[config.mk]
export PLATFORM = asap7
export DESIGN_NAME = neuron_accum
export DESIGN_NICKNAME = d
export VERILOG_FILES = /design/src/rtl/neuron_accum.sv
export SDC_FILE = /design/constraint.sdc
export NUM_CORES = 1
export LEC_CHECK = 0
export BUFFER_PORTS_ARGS = -buffer_cell BUFx2_ASAP7_75t_R
export CORE_MARGIN = 1.2
export CORE_UTILIZATION = 25
export CORNER = BC
export DETAILED_ROUTE_END_ITERATION = 8
export GPL_ROUTABILITY_DRIVEN = 0
export HOLD_SLACK_MARGIN = 2.0
export SYNTH_ARGS = -nofsm -noshare
export SYNTH_HDL_FRONTEND = slang
export SYNTH_SLANG_ARGS = --single-unit
[constraint.sdc]
# times in ps, capacitances in fF
create_clock -name clk -period 1190 [get_ports clk]
set_clock_uncertainty 15 [all_clocks]
set_input_delay 178.5 -clock clk [delete_from_list [all_inputs] [get_ports clk]]
set_output_delay 178.5 -clock clk [all_outputs]
set_load 10 [all_outputs]
[src/rtl/neuron_accum.sv]
// Neuron accumulator: bias plus N_TERMS signed sfix26_En18 terms with saturating
// adds, followed by ReLU and a valid/ready result handshake.
module neuron_accum #(
  parameter int N_TERMS = 784,
  parameter int CNT_W   = 10
) (
  input  logic        clk,
  input  logic        GlobalReset,
  input  logic        start,
  input  logic [25:0] bias,
  input  logic        in_valid,
  output logic        in_ready,
  input  logic [25:0] in_data,
  output logic        out_valid,
  input  logic        out_ready,
  output logic [25:0] out_data,
  output logic        out_sat
);

  typedef enum logic [1:0] {
    IDLE  = 2'd0,
    ACCUM = 2'd1,
    ACT   = 2'd2,
    HOLD  = 2'd3
  } state_t;

  localparam logic [CNT_W-1:0] LAST_CNT = CNT_W'(N_TERMS - 1);
  localparam logic [25:0]      POS_MAX  = 26'h1FFFFFF;
  localparam logic [25:0]      NEG_MAX  = 26'h2000000;

  state_t           state_reg;
  logic [25:0]      acc_reg;
  logic [CNT_W-1:0] cnt_reg;
  logic             sat_reg;
  logic [25:0]      out_data_reg;
  logic             out_sat_reg;
  logic             out_valid_reg;

  logic [26:0] sum_ext;
  logic        ovf;
  logic [25:0] acc_next;

  // One guard bit: overflow shows as disagreement between bits 26 and 25.
  assign sum_ext = {acc_reg[25], acc_reg} + {in_data[25], in_data};
  assign ovf     = sum_ext[26] ^ sum_ext[25];

  always_comb begin
    acc_next = sum_ext[25:0];
    if (ovf) begin
      acc_next = sum_ext[26] ? NEG_MAX : POS_MAX;
    end
  end

  assign in_ready  = (state_reg == ACCUM);
  assign out_valid = out_valid_reg;
  assign out_data  = out_data_reg;
  assign out_sat   = out_sat_reg;

  always_ff @(posedge clk or negedge GlobalReset) begin
    if (!GlobalReset) begin
      state_reg     <= IDLE;
      acc_reg       <= '0;
      cnt_reg       <= '0;
      sat_reg       <= 1'b0;
      out_data_reg  <= '0;
      out_sat_reg   <= 1'b0;
      out_valid_reg <= 1'b0;
    end else begin
      case (state_reg)
        IDLE: begin
          if (start) begin
            acc_reg   <= bias;
            cnt_reg   <= '0;
            sat_reg   <= 1'b0;
            state_reg <= ACCUM;
          end
        end
        ACCUM: begin
          if (in_valid) begin
            acc_reg <= acc_next;
            if (ovf) begin
              sat_reg <= 1'b1;
            end
            if (cnt_reg == LAST_CNT) begin
              state_reg <= ACT;
            end else begin
              cnt_reg <= cnt_reg + 1'b1;
            end
          end
        end
        ACT: begin
          out_data_reg  <= acc_reg[25] ? 26'd0 : acc_reg;
          out_sat_reg   <= sat_reg;
          out_valid_reg <= 1'b1;
          state_reg     <= HOLD;
        end
        HOLD: begin
          if (out_ready) begin
            out_valid_reg <= 1'b0;
            state_reg     <= IDLE;
          end
        end
        default: state_reg <= IDLE;
      endcase
    end
  end

endmodule

---- Yosys cells after proc, flatten, opt, wreduce, memory -nomap -nowiden ----
Index checks and enable logic that the tools add are counted.
W data, S select, Z words.
operators by class
  reduce and logical (&&, ||, !) cells .... 8
  equality and inequality tests ........... 10
  add/sub/neg operators ................... 2
  bitwise operators ....................... 1
  multiplexer cells ....................... 21
operator list
  kind                     number
  $mux W26                 4
  $pmux W26 S2             1
  $mux W10                 3
  $add A26 B26 Y27         1
  $mux W25                 1
  $pmux W10 S2             1
  $reduce_and A4 Y1        3
  $add A10 B1 Y10 const B  1
  $eq A10 B10 Y1 const B   1
  $mux W2                  4
  $ne A2 B2 Y1 const B     4
  $pmux W2 S4              1
  $eq A2 B2 Y1 const B     2
  $mux W1                  4
  $ne A2 B1 Y1 const B     2
  $pmux W1 S2              2
  $reduce_bool A2 Y1       2
  $reduce_and A3 Y1        1
  $eq A2 B1 Y1 const B     1
  $logic_not A2 Y1         1
  $reduce_and A2 Y1        1
  $xor A1 B1 Y1            1
word-level totals
  output and inout bits ................... 29
  word-level logic and storage cells ...... 49
  bits in registers ....................... 67
  bits of input ports ..................... 57

---- Depth between registers and ports, before layout ----
Gate-level depths: netlist of run 1.
  word-level depth ........................ 5
  depth in mapped cells ................... 18
  depth with buffers taken out ............ 18

---- Worst setup path after synthesis of run 1 ----
Ideal clock, no wire load.
  kind .................................... input-to-reg
  from .................................... input port in_data[5]
  to ...................................... register acc_reg[21]
  data arrival time ....................... 583.6 ps
  setup slack ............................. 576.8 ps
  setup time .............................. 14.6 ps
  data required time ...................... 1160.4 ps
  stages .................................. 18
  buffers on the path ..................... 0
  path through ............................ XNOR2x1 AND2x2 AND2x4 OA211x2 OA211x2 AO221x1 AO32x2 AO21x1 AOI21x1 MAJx2 FAx1 XOR2x2 AND3x1 INVx1 OR4x1 AND3x1 AO32x1 INVx2
between the ends
  longest elaborated chain between the ends .. 5
  elaborated cells between the ends (all ways) .. 6
  those cells by class .................... 1 x add/sub; 4 x mux; 1 x bitwise
ends and longest elaborated chain
  element                                    line    text
  start: declaration                         13      input logic [25:0] in_data,
  $add A26 B26 Y27 (*)                       44      assign sum_ext = {acc_reg[25], acc_reg} + {in_data[25], in_data};
  $mux W26 or $xor A1 B1 Y1 (tied branches)  50, 45
  $mux W26 (*)                               49      if (ovf) begin
  $mux W26 (*)                               79      if (in_valid) begin
  $pmux W26 S2 (*)                           69      case (state_reg)
  end signal: assignment                     72      acc_reg <= bias;
  end signal: assignment                     80      acc_reg <= acc_next;
  end: declaration                           32      logic [25:0] acc_reg;
Mark *: on every way between the ends. The rest lies on a longest branch, timed or not. The select of a mux whose other input is x is not followed.
A chain may end at the register's enable or synchronous reset.

---- Worst setup path after layout of run 1 ----
  from .................................... input port in_data[4]
  to ...................................... register acc_reg[21]
The elaborated chain is that of the path after synthesis.

==> results.ini, run 1 <==
[status]
status=finished clean

[setup_path]
cp_slowest_cell=FAx1
crit_fanout=7
end_kind=flop
slowest_delay_ps=51
crit_required_ps=1210
cp.arrival_ps=627
crit_chain=BUFx2 -> XNOR2x1 -> AND2x4 -> AND2x4 -> OA211x2 -> OA211x2 -> AO221x1 -> AO32x2 -> AO21x1 -> AOI21x1 -> MAJx2 -> FAx1 -> XOR2x2 -> AND3x1 -> INVx1 -> OR4x1 -> AND3x1 -> AO32x1 -> INVx2
path_delay_family=compound AO/OA/AOI/OAI gates
r2r_slack_ps=674
critical_path.startpoint_type=primary input
cp_num_buf_inv=3
critPathKind=in2reg

[floorplanning]
dieArea_um2=371
initial_core_util=0.257
core_area_um2=277
dieHeight_um=19.3
die_w_um=19.3
rows=61
io_pins=86

[power]
p_seq_frac=0.246
power.density_mw_per_mm2=6900
p_sw_uw=245
swShare=0.423
p_comb_frac=0.632
pwr-share-clk=0.122
p_total_uw=579
power.leakage_uw=0.0452
intPower_uw=334
vdd_drop_max_mv=1.21

[synthesis]
synth_comb_area_leader=compound AO/OA/AOI/OAI gates
synth_commonest_cells=AO21x1 (76), INVx1 (70), DFFASRHQNx1 (66)
synth_area_um2=71.1
yosysSeqAreaShare=0.352
synth.largest_area_cell=DFFASRHQNx1
synth_fa_ha_area_frac=0.0334
synthArstFlopShare=1.00
synth_compound_area_frac=0.279
avgSynthCellArea_um2=0.131
synth_cell_types=39
ys_ff_latch=66
yosysTopAreaCellShare=0.352
netlist_top_cells_area=DFFASRHQNx1 (35%), AO21x1 (9.4%), XNOR2x2 (5.6%), AND3x1 (5.2%), OA21x2 (5.2%)
synth_flop_cell=DFFASRHQNx1
synth_warnings=1
synth.most_common_cell=AO21x1
synth_xor_area_frac=0.0890
yosys.area_share.simple=0.176
synth_cells=542

[clock_network]
cts_tree=done
cts_hold_buffers=0
clock-root-buffer=BUFx4
clk_pin_slew_worst_paths_ps=18
postCtsSetupBuffers=0
cts_resized=0
cts_sinks=66
cts_max_level=3
clk_latency_ps=48
cts_buffer_depth=2
cts_buffers=9

[detailed_routing]
vias=5380
wl_per_cell_um=2.20
wl_m3_um=745
drtPass1Iterations=4
drt_iter0_drc=105
ant_nets=0
drc=0
routed_wl_mm=1.77
wl_m4_um=134
m2_length_um=753
viasPerCell=6.67

[sta]
setup_violations=0
fin_tns_setup_ps=0
relSlewSlack=0.236
period_minus_slack_ps=608
drv_slew=0
fin_ws_ps=582
finalHoldViolations=0
clock.fmax_mhz=1650
worstMarginPinSlew_ps=244
grt_setup_unrepaired=no
fin_crit_sh=0.511

[job]
max_cap_violations=0

[placement]
hpwl_mm=1.31
portBuffers=84
preCtsSetupSlack_ps=533

[global_route]
grt-ovfl-total=0
grt_max_degree=67
grtUsageTotal=0.0583
use_m2=0.141
grtUsagem3=0.0989
grt_pass1_vias=4814
grt_pass1_wl_mm=2.67
use_m4=0.0178
grt_busiest_layer=M2

[cells_and_area]
diodes=0
largest_reg_flops=26
drive_gt1_frac=0.364
num-nets-final=739
syn_to_final_growth_pct=18.0

[worst_hold_path]
hold_path_class=reg2reg

-- layout by cell type (no fill, tap or decap), drive strengths merged, types with 17 or more instances in the layout --
master,count
OA21,36
DFFASRHQN,66
BUF,96
OR2,17
INV,77
AO21,76
AND2,28
OAI21,17
XNOR2,30
AND3,42
NAND2,26
TIEHI,66
-- cells by family after synthesis --
| logic type | Yosys count |
|---|---|
| other | 2 |
| flip-flops | 66 |
| adder cells (fa/ha/maj) | 17 |
| AND/OR/NAND/NOR | 138 |
| XOR/XNOR | 39 |
| AO/OA/AOI/OAI | 185 |
| buffers and inverters | 95 |
-- path summary, 6_finish.rpt --
| kind | start | end | cells past startpoint |
|---|---|---|---|
| setup / recovery | in_data[4] | acc_reg[21]$_DFFE_PN0P_ | 19 |
| hold / removal | out_data[24]$_DFFE_PN0P_ | out_data[24]$_DFFE_PN0P_ | 1 |
| setup reg to reg | acc_reg[5]$_DFFE_PN0P_ | acc_reg[21]$_DFFE_PN0P_ | 18 |
| hold reg to reg | out_data[24]$_DFFE_PN0P_ | out_data[24]$_DFFE_PN0P_ | 1 |
| max in group asynchronous | GlobalReset | out_data[7]$_DFFE_PN0P_ | 1 |
| min in group asynchronous | GlobalReset | cnt_reg[8]$_DFFE_PN0P_ | 1 |
-- cell type report --
cell class              instances  area (µm²)
fillers                      1363         193
multi-input cells             379        41.0
flip-flops and latches         66        25.0
repair buffers                 84        6.12
well taps                     122        3.56
inverters                      73        3.24
tie cells                      67        2.93
clock buffers                  12        1.56
clock inverters                 4       0.379
-- per-stage QoR --
step / cells / hold slack (ps) / util / area [µm²]
2_1_floorplan: 607 / 21.9 / - / 73.9
3_3_place_gp: 791 / 23.1 / 0.296 / 81.9
3_5_place_dp: 791 / 23.7 / 0.296 / 81.9
4_1_cts: 807 / 23.9 / 0.303 / 83.8
5_1_grt: 807 / 25.0 / 0.303 / 83.8
6_report: 807 / 23.6 / 0.303 / 83.8
-- power by group through the flow --
stage,logic (µW),registers (µW),clock network (µW)
6_report,366,142,70.4
5_1_grt,382,145,74.4
4_1_cts,366,143,71.8
3_5_place_dp,366,144,0
3_3_place_gp,364,144,0
2_1_floorplan,337,136,0
-- worst reg2reg max path: cells and delay by family, from the launching register on --
family                   cells  stage delay [ps]
flip-flops                   1               51
AND/OR/NAND/NOR              5              108
AO/OA/AOI/OAI                7              174
XOR/XNOR                     2               58
buffers and inverters        2               29
adder cells (fa/ha/maj)      2               70
-- routing by layer --
layer,vias up,share of wire
M1,2055,-
M2,2984,0.42
M3,269,0.42
M4,68,0.076
M5,4,0.078
M6,0,0
M7,-,0
No activity file was read; power rests on OpenSTA's default activity.
==> run 2, diff against run 1 <==
- clock period: 1190 -> 580 ps (I/O delays scaled with it)
==> run 2 against run 1 <==
Compared with the run above:
- register-to-register slack worse by 590 ps
- die area stayed put
- combinational power is 110% higher
- sequential share of layout area hardly changed
- flip-flop and latch count stayed put
- hold slack worse by 0.34 ps
- largest cell class unchanged
- first-iteration DRC count is 20% higher
==> results.ini, run 2 (synthesized netlist as in run 1, its figures left out) <==
[floorplanning]
dieHeight_um=19.3  ; unchanged
core_area_um2=277  ; unchanged
io_pins=86  ; unchanged
initial_core_util=0.257  ; unchanged
die_w_um=19.3  ; unchanged
dieArea_um2=371  ; unchanged
rows=61  ; unchanged

[placement]
placed_cell_area_um2=82.2  ; +0.32%
hpwl_mm=1.30  ; -0.85%
preCtsSetupSlack_ps=35.5  ; -498 ps
portBuffers=84  ; unchanged

[sta]
drv_slew=0  ; unchanged
relSlewSlack=0.229  ; -0.00720
fin_ws_ps=83.2  ; -499 ps
worstMarginPinSlew_ps=247  ; +2.30 ps
timing.hold.ws_ps=23.3  ; -0.337 ps
finalHoldViolations=0  ; unchanged
setup_violations=0  ; unchanged
clock.fmax_mhz=2010
grt_setup_unrepaired=no
fin_tns_setup_ps=0  ; unchanged
fin_crit_sh=0.857
period_minus_slack_ps=497

[worst_hold_path]
hold-path-endpoint=out_data[24]$_DFFE_PN0P_
min_from=out_data[24]$_DFFE_PN0P_
hold_path_class=reg2reg
min_path_cells=1  ; unchanged

[detailed_routing]
drtPass1Iterations=4  ; unchanged
drt_iter0_drc=126  ; +20%
m2_length_um=772  ; +2.5%
wl_m4_um=128  ; -4.5%
ant_nets=0  ; unchanged
routed_wl_mm=1.76  ; -0.79%
wl_m3_um=724  ; -2.8%
wl_per_cell_um=2.17  ; -1.2%
viasPerCell=6.60  ; -1.0%
drc=0  ; unchanged
vias=5346  ; -0.63%

[clock_network]
cts_buffer_depth=2  ; unchanged
cts_buffers=9  ; unchanged
cts_tree=done
cts_max_level=3  ; unchanged
postCtsSetupBuffers=0  ; unchanged
clk_pin_slew_worst_paths_ps=18  ; about the same
clk_latency_ps=50  ; about the same
cts_resized=0  ; unchanged
cts_sinks=66  ; unchanged
cts_hold_buffers=0  ; unchanged
clock-root-buffer=BUFx4

[global_route]
grt_max_degree=67  ; unchanged
grtUsageTotal=0.0583  ; about the same
grt_pass1_wl_mm=2.67  ; unchanged
grt_pass1_vias=4865  ; +1.1%
grt-ovfl-total=0  ; unchanged

[setup_path]
cp.arrival_ps=519  ; -109 ps
cp_slowest_cell=FAx1
slowest_delay_ps=51  ; about the same
critPathKind=reg2reg
end_kind=flop
cp_num_buf_inv=2  ; -1
crit_required_ps=602  ; -608 ps
r2r_slack_ps=83  ; -591 ps
crit_start=acc_reg[5]$_DFFE_PN0P_
rr_worst_depth=18  ; unchanged
r2r-end=acc_reg[21]$_DFFE_PN0P_
crit_chain=XNOR2x1 -> AND2x2 -> AND2x4 -> OA211x2 -> OA211x2 -> AO221x1 -> AO32x2 -> AO21x1 -> AOI21x1 -> MAJx2 -> FAx1 -> XOR2x2 -> AND3x1 -> INVx1 -> OR4x1 -> AND3x1 -> AO32x1 -> INVx2
crit_fanout=4  ; -3
r2r-start=acc_reg[5]$_DFFE_PN0P_
path_delay_family=compound AO/OA/AOI/OAI gates
critical_path.startpoint_type=flop

[power]
power.density_mw_per_mm2=14100  ; +100%
vdd_drop_max_mv=2.89  ; +140%
power.leakage_uw=0.0453  ; +0.10%

[cells_and_area]
final_util=0.303  ; +0.000316
finalInstanceArea_um2=83.9  ; +0.10%
diodes=0  ; unchanged
final_cell_mix=BUFx2 (84), AO21x1 (76), INVx1 (70)
drive_gt1_frac=0.366  ; +0.00278
fill_cells=1327  ; -2.6%
num-nets-final=742  ; +0.41%
layout_commonest_cell=BUFx2
syn_to_final_growth_pct=18.1
largest_reg_flops=26  ; unchanged

[status]
status=finished clean

[job]
max_cap_violations=0  ; unchanged

[run 2: per-stage QoR]
step / instances / power, µW
final: 810 / 1190
after global routing: 810 / 1230
after global placement: 794 / 1050
after floorplan: 607 / 970
after detailed placement: 794 / 1050
after CTS: 810 / 1190
[run 2: final cells by class]
cell class	count	area (µm²)	area share
Timing Repair Buffer	87	6.39	0.0761
Clock inverter	5	0.437	0.00521
Sequential cell	66	25.0	0.298
Multi-Input combinational cell	379	41.0	0.489
Tap cell	122	3.56	0.0424
Clock buffer	11	1.33	0.0158
Tie cell	67	2.93	0.0349
Inverter	73	3.24	0.0386
[run 2: per-layer routing]
layer  vias to the layer above  GRT usage
M7                           -          0
M6                           0          0
M5                           2     0.0319
M4                          64     0.0172
M3                         252     0.0971
M2                        2966      0.144
M1                        2062          -
[run 2: worst max path at each step]
stage	slack, ps	to	cells past startpoint
final	83	acc_reg[21]$_DFFE_PN0P_	18
after detailed placement	35	acc_reg[21]$_DFFE_PN0P_	19
after global placement	42	acc_reg[21]$_DFFE_PN0P_	19
after floorplan	58	acc_reg[21]$_DFFE_PN0P_	18
after global routing	70	acc_reg[21]$_DFFE_PN0P_	18
after CTS	85	acc_reg[21]$_DFFE_PN0P_	18
[run 2: power by group]
| part | leakage (µW) | total [µW] | switching [µW] | internal [µW] |
|---|---|---|---|---|
| Clock | 0.00139 | 134 | 72.3 | 61.9 |
| Sequential | 0.00745 | 292 | 67.1 | 225 |
| Combinational | 0.0364 | 759 | 366 | 393 |
